File: src/rtl/spi_capture_responder.sv
// spi_capture_responder: buffers camera pixels in a FIFO and returns one
// 16-bit word per SPI transfer (mode 0, MSB first) to an external master.
//
// Ports:
//   SYSCLK, RESET          - sole clock (rising edge), synchronous active-high reset
//   cs, SPI_CLK            - SPI chip select (active low) and clock, asynchronous
//   miso                   - serial data to master, registered
//   capture_en             - pixels accepted only while high
//   pix_valid/pix_sof/pix_data - pixel strobe, start-of-frame flag, 12-bit value
//   fifo_level             - current FIFO occupancy
//   overflow, underrun     - sticky error flags, cleared only by RESET
//   abort_count            - truncated transfers, saturating at 255
//
// Optional build macro SPI_CAPTURE_STATUS_TAG_EN: when defined the FIFO keeps
// the sof flag and words are {valid, sof, 2'b00, pixel}; otherwise words are
// {4'b0000, pixel}. The empty (underrun) word is 16'h0000 in both builds.
module spi_capture_responder #(
  parameter int unsigned FIFO_DEPTH  = 16,
  parameter int unsigned SYNC_STAGES = 2
) (
  input  logic                          SYSCLK,
  input  logic                          RESET,
  input  logic                          cs,
  input  logic                          SPI_CLK,
  output logic                          miso,
  input  logic                          capture_en,
  input  logic                          pix_valid,
  input  logic                          pix_sof,
  input  logic [11:0]                   pix_data,
  output logic [$clog2(FIFO_DEPTH):0]   fifo_level,
  output logic                          overflow,
  output logic                          underrun,
  output logic [7:0]                    abort_count
);

  localparam int unsigned AW = $clog2(FIFO_DEPTH);
  localparam int unsigned LW = AW + 1;
`ifdef SPI_CAPTURE_STATUS_TAG_EN
  localparam int unsigned EW = 13;
`else
  localparam int unsigned EW = 12;
`endif

  typedef enum logic [1:0] {IDLE, LOAD, SHIFT} state_t;

  state_t state, state_next;

  // Input synchronizers plus one edge-detect register per line
  logic [SYNC_STAGES-1:0] cs_sync, sclk_sync;
  logic                   cs_d, sclk_d;
  logic                   cs_s, sclk_s;
  logic                   cs_fall, cs_rise, sclk_rise, sclk_fall;

  always_ff @(posedge SYSCLK) begin
    if (RESET) begin
      cs_sync   <= '1;
      sclk_sync <= '0;
      cs_d      <= 1'b1;
      sclk_d    <= 1'b0;
    end else begin
      cs_sync[0]   <= cs;
      sclk_sync[0] <= SPI_CLK;
      for (int i = 1; i < int'(SYNC_STAGES); i++) begin
        cs_sync[i]   <= cs_sync[i-1];
        sclk_sync[i] <= sclk_sync[i-1];
      end
      cs_d   <= cs_s;
      sclk_d <= sclk_s;
    end
  end

  assign cs_s      = cs_sync[SYNC_STAGES-1];
  assign sclk_s    = sclk_sync[SYNC_STAGES-1];
  assign cs_fall   = cs_d & ~cs_s;
  assign cs_rise   = ~cs_d & cs_s;
  assign sclk_rise = ~sclk_d & sclk_s;
  assign sclk_fall = sclk_d & ~sclk_s;

  // Pixel FIFO
  logic [EW-1:0] mem [FIFO_DEPTH];
  logic [AW-1:0] wr_ptr, rd_ptr;
  logic          full, empty, push_req, push, pop;
  logic [EW-1:0] wr_data, rd_data;
  logic [15:0]   head_word, load_word;

  assign full     = (fifo_level == LW'(FIFO_DEPTH));
  assign empty    = (fifo_level == '0);
  assign push_req = pix_valid & capture_en;
  assign push     = push_req & ~full;
  assign rd_data  = mem[rd_ptr];

`ifdef SPI_CAPTURE_STATUS_TAG_EN
  assign wr_data   = {pix_sof, pix_data};
  assign head_word = {1'b1, rd_data[12], 2'b00, rd_data[11:0]};
`else
  logic unused_sof;
  assign unused_sof = pix_sof;
  assign wr_data    = pix_data;
  assign head_word  = {4'b0000, rd_data};
`endif

  assign load_word = empty ? 16'h0000 : head_word;

  always_ff @(posedge SYSCLK) begin
    if (push) mem[wr_ptr] <= wr_data;
  end

  // Pointers wrap naturally since FIFO_DEPTH is a power of two
  always_ff @(posedge SYSCLK) begin
    if (RESET) begin
      wr_ptr     <= '0;
      rd_ptr     <= '0;
      fifo_level <= '0;
      overflow   <= 1'b0;
    end else begin
      if (push) wr_ptr <= wr_ptr + AW'(1);
      if (pop)  rd_ptr <= rd_ptr + AW'(1);
      case ({push, pop})
        2'b10:   fifo_level <= fifo_level + LW'(1);
        2'b01:   fifo_level <= fifo_level - LW'(1);
        default: fifo_level <= fifo_level;
      endcase
      if (push_req && full) overflow <= 1'b1;
    end
  end

  // Transfer FSM: state register
  logic [4:0] bit_cnt;
  logic       bits_left;

  assign bits_left = (bit_cnt < 5'd16);

  always_ff @(posedge SYSCLK) begin
    if (RESET) state <= IDLE;
    else       state <= state_next;
  end

  // Transfer FSM: next state
  always_comb begin
    state_next = state;
    case (state)
      IDLE:    if (cs_fall) state_next = LOAD;
      LOAD:    state_next = SHIFT;
      SHIFT:   if (cs_rise) state_next = IDLE;
      default: state_next = IDLE;
    endcase
  end

  // Transfer FSM: control outputs
  logic load_c, shift_c, count_c, abort_c, end_c;

  always_comb begin
    load_c  = 1'b0;
    shift_c = 1'b0;
    count_c = 1'b0;
    abort_c = 1'b0;
    end_c   = 1'b0;
    case (state)
      LOAD:  load_c = 1'b1;
      SHIFT: begin
        end_c   = cs_rise;
        abort_c = cs_rise & bits_left;
        count_c = ~cs_rise & sclk_rise & bits_left;
        shift_c = ~cs_rise & sclk_fall & bits_left;
      end
      default: ;
    endcase
  end

  assign pop = load_c & ~empty;

  // Shift register, bit counter, miso and status registers
  logic [15:0] shift_reg;

  always_ff @(posedge SYSCLK) begin
    if (RESET) begin
      shift_reg   <= '0;
      bit_cnt     <= '0;
      miso        <= 1'b0;
      underrun    <= 1'b0;
      abort_count <= '0;
    end else begin
      if (load_c) begin
        shift_reg <= load_word;
        bit_cnt   <= '0;
        miso      <= load_word[15];
        if (empty) underrun <= 1'b1;
      end else if (end_c) begin
        // Word is discarded on any transfer end; nothing is re-pushed
        shift_reg <= '0;
        miso      <= 1'b0;
      end else begin
        if (count_c) bit_cnt <= bit_cnt + 5'd1;
        if (shift_c) begin
          shift_reg <= {shift_reg[14:0], 1'b0};
          miso      <= shift_reg[14];
        end
      end
      if (abort_c && abort_count != 8'hFF) abort_count <= abort_count + 8'd1;
    end
  end

endmodule

File: config.mk
export PLATFORM = asap7
export DESIGN_NAME = spi_capture_responder
export DESIGN_NICKNAME = d
export VERILOG_FILES = /design/src/rtl/spi_capture_responder.sv
export SDC_FILE = /design/constraint.sdc
export NUM_CORES = 1
export LEC_CHECK = 0
export ABC_AREA = 1
export BUFFER_PORTS_ARGS = -buffer_cell BUFx4_ASAP7_75t_R
export CORE_ASPECT_RATIO = 1.4
export CORE_MARGIN = 1
export CORE_UTILIZATION = 55
export CORNER = TC
export DETAILED_ROUTE_END_ITERATION = 10
export PLACE_DENSITY = 0.77
export SYNTH_ARGS = -nofsm -noshare
export SYNTH_HDL_FRONTEND = slang
export SYNTH_SLANG_ARGS = --single-unit
export TNS_END_PERCENT = 1
File: constraint.sdc
# times in ps, capacitances in fF
create_clock -name SYSCLK -period 390 [get_ports SYSCLK]
set_clock_uncertainty 20 [all_clocks]
set_input_delay 78 -clock SYSCLK [delete_from_list [all_inputs] [get_ports SYSCLK]]
set_output_delay 78 -clock SYSCLK [all_outputs]
set_load 0.5 [all_outputs]
==> results of run 1 <==
[synth_stat cells]
cell and count:
AND4x2 1, OA21x2 11, OR3x1 7, FAx1 2, BUFx4f 1, INVx3 1
BUFx5 3, DFFHQNx1 248, AND3x4 4, NOR2x2 1, AND2x4 1, NAND2x1 295
AND5x1 1, BUFx4 1, AOI211x1 2, AND2x2 53, BUFx12f 6, BUFx2 51
BUFx6f 14, OAI21x1 309, AO21x1 25, NOR2x1 81, NAND2x2 38, XOR2x2 7
BUFx3 18, AND3x1 14, AOI21x1 100, XNOR2x2 1, NAND3x1 1, INVx2 5
INVx1 254, AND4x1 2, OR2x2 2
[metal layers]
layer,up-vias,track usage
M7,-,0
M6,0,0
M5,0,0.0182
M4,49,0.0104
M3,323,0.209
M2,6458,0.205
M1,4821,-
[critical path: stages (launching register included)]
cell and delay, ps:
DFFHQNx1 63, NAND2x1 26, NOR2x2 21, AOI21x1 25, INVx4 13, NAND2x2 14, INVx3 13, FAx1 29
INVx1 26, FAx1 28, XOR2x2 30, AND3x1 27, NOR2x1 13, AOI21x1 11
[area by class of cell]
| cell class | instances | share of cell area |
|---|---|---|
| well taps | 162 | 0.0232 |
| multi-input cells | 958 | 0.490 |
| repair buffers | 81 | 0.0436 |
| flip-flops and latches | 248 | 0.355 |
| clock buffers | 21 | 0.0276 |
| clock inverters | 5 | 0.00301 |
| inverters | 260 | 0.0570 |
[logic make-up (layout without fill, tap and decap cells)]
kind of cell / after synthesis / in the layout / synth area share
and+or+nand+nor: 501 / 501 / 0.242
AOI/OAI and AO/OA: 447 / 447 / 0.266
buffers and inverters: 354 / 367 / 0.108
DFF: 248 / 248 / 0.374
xor gates and xnor gates: 8 / 8 / 0.00664
adders and majority gates: 2 / 2 / 0.00211
[path summary, 6_finish.rpt]
check	startpoint	to	slack, ps	cells after the start
hold reg to reg	cs_sync[0]	cs_sync[1]	27	1
setup reg to reg	fifo_level[0]	fifo_level[3]	13	13
hold / removal	RESET	abort_count[7]	10	2
setup / recovery	fifo_level[0]	fifo_level[3]	13	13
[power by group through the flow]
stage	clock (mW)	sequential (mW)	combinational, mW
after floorplan	0	0.864	0.195
after global placement	0	0.865	0.214
after detailed placement	0	0.866	0.216
after CTS	0.598	0.840	0.218
after global routing	0.618	0.839	0.229
final	0.592	0.839	0.217
[placed cells by master (no fill, tap or decap), drive strengths merged]
cell type,netlist,layout
NAND2,333,333
AND3,18,18
AOI21,100,100
AOI211,2,2
OR2,2,2
NAND3,1,1
BUF,94,102
OA21,11,11
FA,2,2
AND5,1,1
INV,260,265
OR3,7,7
OAI21,309,309
AND2,54,54
XNOR2,1,1
AND4,3,3
NOR2,82,82
XOR2,7,7
AO21,25,25
DFFHQN,248,248
[stage by stage]
step | std cells | instance area, um^2 | setup TNS, ps | power [mW] | hold slack [ps]
after floorplan | 1560 | 193 | -4.97 | 1.06 | 25.7
after global placement | 1707 | 197 | 0 | 1.08 | 26.5
after detailed placement | 1707 | 197 | 0 | 1.08 | 26.6
after CTS | 1735 | 204 | 0 | 1.66 | 8.15
after global routing | 1735 | 204 | 0 | 1.69 | 6.13
final | 1735 | 204 | 0 | 1.65 | 9.87
==> flow_summary_export.csv, run 1 <==
group,metric,value,unit
global_route,grt_max_degree,69,
floorplan,die_h,24.2,um
clocking,ctsResizeCount,0,
synth,yosys_warnings,1,
timing,finalSetupViolCount,0,
power,p_int,1.22,mW
clocking,clk_root_buffer_cell,"BUFx8",
routing,totalWireLength,3280,um
critical_path,required,440,ps
final_layout,antennaDiodeCount,0,
routing,top_layer,"M5",
floorplan,pin_count,35,
floorplan,die_area,431,um^2
power,switchingPower,0.430,mW
timing,final_hold_viol_count,0,
power,p_comb_frac,0.132,
synth,syn_avg_cell_area,0.124,um^2
place,dpl.hpwl,2180,um
floorplan,rows,81,
synth,netlist.area_leader.share,0.374,
routing,wl_per_cell,1.89,um
global_route,grt_usage,0.0920,
critical_path,setup.worst_path.class,"reg2reg",
synth,synth-seq-area-share,0.374,
routing,antenna_left,0,
clocking,htreeDepth,1,
final_layout,largest_reg_flops,192,
clocking,cts_made_buffers,15,
final_layout,drive_gt1_frac,0.151,
global_route,grt_pass1_vias,10900,
timing,fin_crit_sh,0.966,
timing,worst_slack,13.4,ps
global_route,globalRouteOverflowTotal,0,
power,powerDensity,8090,nW/um^2
final_layout,final_core_util,0.591,
synth,syn-cell-area,193,um^2
clocking,clk_pin_slew,18,ps
clocking,cts.sinks,248,
global_route,grt_first_pass_wirelength,5260,um
final_layout,fillers,1801,
clocking,cts_setup_buffers,0,
run,drv_cap,0,
synth,synth_top_area_cell,"DFFHQNx1",
timing,fmax,2660,MHz
routing,wl_m3,1760,um
routing,drc_errors,0,
power,pwr-share-seq,0.509,
synth,synth.area.top_cells,"DFFHQNx1 37%, OAI21x1 19%, NAND2x1 13%",
timing,rsz0062_at_grt,"false",
floorplan,core_area,345,um^2
synth,syn_nets,1581,
place,dp_slack,11.1,ps
synth,synthDistinctLibCells,33,
clocking,cts_tree,"built",
clocking,clockBufferDepth,3,
power,power_frac_clock,0.359,
routing,route.m4.wl,180,um
timing,tightest_slew,224,ps
critical_path,cp-start-kind,"flip-flop",
clocking,worstSkewPairLatency,86,ps
critical_path,path_max_fanout,4,
place,gp_congestion,0.552,
place,port_buffers,33,
power,power.share.switching,0.261,
synth,syn_inst,1560,
power,p_leak,202,nW
final_layout,area_delta_synth_final,5.47,%
final_layout,nNetsFinal,1585,
power,peakVddDrop,0.00556,V
routing,drt_iter0_markers,165,
timing,slew_headroom,0.299,
routing,vias_per_cell,6.72,
synth,synth-seq-cells,248,
routing,wl_m2,1260,um
timing,min_period,377,ps
outcome,status,"finished, final reports clean",
critical_path,end_kind,"flip-flop",
critical_path,arrival,426,ps
routing,first_pass_iters,4,
routing,route.vias.total,11700,
final_layout,ff_latch_area,72.3,um^2
floorplan,start_util,0.560,
floorplan,die_w,17.8,um
timing,drv_slew,0,
final_layout,multiInputGateArea,99.9,um^2
clocking,cts_hold_buf,2,
worst_hold_path,hp-class,"in2reg",
No activity file was read; power rests on OpenSTA's default activity.
==> run 2, diff against run 1 <==
MAX_ROUTING_LAYER = M5   (was default)
==> run 2 against run 1 <==
Effect of this change: core utilization shrank 0.35 points; clock-buffer cell count unchanged; largest power group unchanged; clock power decreased by 12%; hold slack got worse by 5.3 ps; combinational power is essentially flat; non-clock buffer count fell by 5; setup slack better by 5.0 ps; critical path depth did not move; wire length decreased by 1.6%; flip-flop and latch count unchanged; first-iteration DRC count rose by 4.2%; register-to-register slack better by 5 ps; highest routed layer unchanged.
==> flow_summary_export.csv, run 2 (synthesis gave the netlist of run 1 again) <==
group,metric,value,unit
clocking,htreeDepth,1,
place,placed_cells,1703,
clocking,cts_tree,"built",
worst_hold_path,hp-class,"in2reg",
timing,rsz0062_at_grt,"false",
place,dpl.hpwl,2140,um
timing,fmax,2690,MHz
floorplan,rows,81,
final_layout,layout_commonest_cell,"OAI21x1",
final_layout,most-common-layout-cells,"309 x OAI21x1, 294 x NAND2x1, 250 x INVx1",
clocking,worstSkewPairLatency,83,ps
final_layout,final_core_util,0.587,
outcome,status,"finished, final reports clean",
critical_path,reg2reg_setup_slack,18,ps
routing,route.vias.total,11600,
place,port_buffers,33,
power,powerDensity,7790,nW/um^2
place,place_area,197,um^2
floorplan,core_area,345,um^2
place,gp_congestion,0.598,
timing,min_period,372,ps
floorplan,start_util,0.560,
run,drv_cap,0,
global_route,grt_pass1_vias,11000,
power,p_total,1.58,mW
timing,finalSetupViolCount,0,
final_layout,antennaDiodeCount,0,
global_route,grt_first_pass_wirelength,5290,um
clocking,clk_root_buffer_cell,"BUFx8",
routing,vias_per_cell,6.69,
place,dp_slack,10.5,ps
clocking,cts_setup_buffers,0,
power,p_leak,200,nW
final_layout,drive_gt1_frac,0.148,
timing,drv_slew,0,
timing,worst_slack,18.4,ps
final_layout,largest_reg_flops,192,
global_route,globalRouteOverflowTotal,0,
timing,slew_headroom,0.303,
routing,drc_errors,0,
routing,totalWireLength,3220,um
routing,drt_iter0_markers,172,
critical_path,end_kind,"flip-flop",
routing,antenna_left,0,
global_route,grt_usage,0.120,
clocking,cts_made_buffers,14,
critical_path,setup.worst_path.class,"reg2reg",
critical_path,arrival,421,ps
final_layout,post_layout_nonfiller_instances,1728,
final_layout,nNetsFinal,1579,
timing,fin_crit_sh,0.953,
critical_path,cp-start-kind,"flip-flop",
floorplan,die_h,24.2,um
timing,hold-worst-slack,4.57,ps
final_layout,finish.instance_area,202,um^2
final_layout,area_delta_synth_final,4.85,%
routing,wl_per_cell,1.87,um
power,peakVddDrop,0.00526,V
clocking,clockBufferDepth,3,
timing,fin_setup_tns,0,ps
clocking,clk_pin_slew,18,ps
floorplan,die_w,17.8,um
timing,tightest_slew,223,ps
timing,final_hold_viol_count,0,
floorplan,die_area,431,um^2
clocking,cts.sinks,248,
floorplan,pin_count,35,
global_route,grt_max_degree,80,
routing,first_pass_iters,4,
critical_path,required,439,ps
critical_path,path_max_fanout,4,
==> run 2: worst max-delay path, stage by stage (launching register included) <==
cell and delay (ps):
DFFHQNx1 67, NAND2x2 24, NOR2x2 18, AOI21x1 24, INVx4 13, NAND2x2 14
INVx3 13, FAx1 27, INVx1 26, FAx1 28, XOR2x2 30, AND3x1 27
NOR2x1 13, AOI21x1 12
==> run 2: path summary, 6_finish.rpt <==
| path | startpoint | end | depth (start not counted) |
|---|---|---|---|
| setup / recovery | fifo_level[2] | fifo_level[3] | 13 |
| hold / removal | cs | cs_sync[0] | 2 |
| setup reg to reg | fifo_level[2] | fifo_level[3] | 13 |
| hold reg to reg | cs_sync[0] | cs_sync[1] | 1 |
==> run 2: cell type report <==
class | instances | area [um^2]
clock buffers | 21 | 4.99
clock inverters | 3 | 0.219
fillers | 1796 | 142
inverters | 260 | 11.6
multi-input cells | 958 | 99.9
flip-flops and latches | 248 | 72.3
well taps | 162 | 4.72
repair buffers | 76 | 8.69
==> run 2: per-layer routing <==
metal	GRT usage	vias up	wire (um)
M7	-	-	0
M4	0.0109	40	188
M2	0.201	6376	1210
M3	0.216	344	1770
M5	0.0149	0	51
M6	-	0	0
M1	-	4808	-
==> run 2: power breakdown <==
group	switching [mW]	leakage (nW)	total [mW]	internal, mW
Clock	0.258	7.77	0.523	0.265
Combinational	0.134	138	0.217	0.0829
Sequential	0.0162	54.8	0.838	0.822
==> run 2: repair_timing <==
item | 4_1_cts | 5_1_grt
hold endpoints to repair | 0 | 1
resized for setup | 0 | 0
hold buffers | 0 | 1
==> run 3, diff against run 2 <==
CORE_ASPECT_RATIO = 1.75   (was 1.4)
RECOVER_POWER = 100   (was default)
SLEW_MARGIN = 15   (was default)
==> run 3 against run 2 <==
Effect of this change: total power fell by 0.15%; flip-flop and latch count did not move; core utilization decreased by 0.37 points; register-to-register slack worse by 3 ps; die area rose by 0.44%; combinational power about the same; first-iteration DRC count up 38%; via count rose by 0.56%; non-clock buffer count up 10; setup slack got worse by 2.5 ps; critical endpoint is now fifo_level[0]; largest cell class unchanged; highest routed layer unchanged.
==> flow_summary_export.csv, run 3 (synthesis gave the netlist of run 1 again) <==
group,metric,value,unit
clocking,cts_made_buffers,14,
worst_hold_path,hp-class,"in2reg",
power,powerDensity,7800,nW/um^2
final_layout,antennaDiodeCount,0,
power,power.share.switching,0.257,
clocking,ctsResizeCount,0,
routing,first_pass_iters,2,
final_layout,most-common-layout-cells,"309 x NAND2x1, 309 x OAI21x1, 253 x INVx1",
critical_path,critPathMaxStageDelay,66,ps
global_route,grt_usage,0.120,
critical_path,arrival,420,ps
routing,route.vias.total,11600,
power,switchingPower,0.405,mW
critical_path,crit_family,"buffers and inverters",
final_layout,multiInputGateArea,99.0,um^2
final_layout,fillers,1892,
place,dp_slack,13.7,ps
power,p_leak,197,nW
floorplan,core_area,346,um^2
clocking,worstSkewPairLatency,84,ps
critical_path,reg2reg_from,"state[0]",
global_route,grt_pass1_vias,11100,
timing,fmax,2670,MHz
routing,vias_per_cell,6.62,
timing,fin_setup_tns,0,ps
timing,tightest_slew,220,ps
timing,drv_slew,0,
timing,slew_headroom,0.313,
final_layout,drive_gt1_frac,0.140,
power,pwr-share-seq,0.532,
place,gp_congestion,0.588,
final_layout,area_delta_synth_final,4.62,%
timing,final_hold_viol_count,0,
final_layout,ff_latch_area,72.3,um^2
power,p_int,1.17,mW
routing,wl_per_cell,1.81,um
timing,rsz0062_at_grt,"false",
routing,drc_errors,0,
final_layout,nNetsFinal,1589,
timing,worst_slack,15.8,ps
critical_path,crit_buf_inv,4,
critical_path,cp-start-kind,"flip-flop",
power,p_comb_frac,0.136,
run,drv_cap,0,
timing,min_period,374,ps
clocking,cts_setup_buffers,0,
worst_hold_path,worstHoldStart,"cs",
critical_path,end_kind,"flip-flop",
critical_path,crit_chain,"INVx1 -> AND2x2 -> INVx2 -> AOI21x1 -> BUFx2 -> INVx3 -> NAND2x1 -> NAND2x2 -> XOR2x2 -> NOR2x1",
routing,antenna_left,0,
critical_path,slowest_stage,"BUFx2",
routing,totalWireLength,3170,um
critical_path,setup.worst_path.class,"reg2reg",
floorplan,pin_count,35,
clocking,htreeDepth,1,
clocking,cts.sinks,248,
power,peakVddDrop,0.00349,V
clocking,clk_pin_slew,17,ps
clocking,clk_root_buffer_cell,"BUFx8",
critical_path,required,436,ps
timing,fin_crit_sh,0.959,
final_layout,largest_reg_flops,192,
global_route,grt_max_degree,62,
outcome,status,"finished, final reports clean",
global_route,grt_first_pass_wirelength,5270,um
timing,finalSetupViolCount,0,
floorplan,start_util,0.558,
place,port_buffers,33,
power,power_frac_clock,0.331,
global_route,globalRouteOverflowTotal,0,
clocking,cts_tree,"built",
floorplan,rows,91,
routing,drt_iter0_markers,237,
critical_path,path_max_fanout,15,
floorplan,die_area,433,um^2
floorplan,die_h,26.8,um
place,dpl.hpwl,2280,um
clocking,clockBufferDepth,3,
critical_path,crit_start,"state[0]",
floorplan,die_w,16.2,um
[run 3: cell count changes in the layout (fill, tap and decap cells not counted), moves of 2 or more]
cell,previous run,this run
INVx2,6,3
NAND2x1,294,309
BUFx6f,19,13
INVx3,5,3
BUFx3,21,15
BUFx2,3,29
NAND2x2,39,24
INVx1,250,253
BUFx4f,4,1
[run 3: metrics by stage]
stage | utilization | hold slack (ps) | total power [mW] | instance area, um^2 | instances
after floorplan | - | 25.7 | 1.06 | 193 | 1560
after global placement | 0.574 | 27.9 | 1.08 | 199 | 1733
after detailed placement | 0.574 | 27.6 | 1.08 | 199 | 1733
after CTS | 0.589 | 1.84 | 1.59 | 204 | 1756
after global routing | 0.583 | 0.842 | 1.61 | 202 | 1757
final | 0.583 | 6.48 | 1.58 | 202 | 1757
[run 3: final timing paths]
check / slack [ps] / depth (start not counted) / endpoint
setup / recovery: 16 / 10 / fifo_level[0]
hold / removal: 6 / 2 / cs_sync[0]
setup reg to reg: 16 / 10 / fifo_level[0]
hold reg to reg: 28 / 1 / cs_sync[1]
[run 3: repair_timing]
action / 4_1_cts / 5_1_grt
endpoints found under the hold margin: 0 / 1
endpoints found under the setup margin: 0 / 0
hold buffers: 0 / 1
[run 3: cell type report]
cell class              instances  area share
repair buffers                 86      0.0421
clock buffers                  21      0.0247
well taps                     182      0.0263
clock inverters                 2     0.00195
inverters                     260      0.0572
multi-input cells             958       0.490
flip-flops and latches        248       0.358
[run 3: power by group through the flow]
stage	Combinational [mW]	Sequential, mW	Clock [mW]
floorplan	0.195	0.864	0
global placement	0.214	0.866	0
detailed placement	0.217	0.866	0
CTS	0.218	0.840	0.529
global route	0.227	0.839	0.547
finish	0.215	0.839	0.522
[run 3: worst register-to-register path, stage by stage (launching register included)]
cell and delay, ps:
DFFHQNx1 53, INVx1 20, AND2x2 30, INVx2 16, AOI21x1 23, BUFx2 66
INVx3 34, NAND2x1 31, NAND2x2 22, XOR2x2 33, NOR2x1 10
[run 3: per-layer routing]
layer	track usage	wire length, um	vias up
M1	-	-	4827
M2	0.192	1170	6470
M3	0.222	1820	310
M4	0.0108	146	26
M5	0.0130	37	0
M6	-	0	0
M7	-	0	-
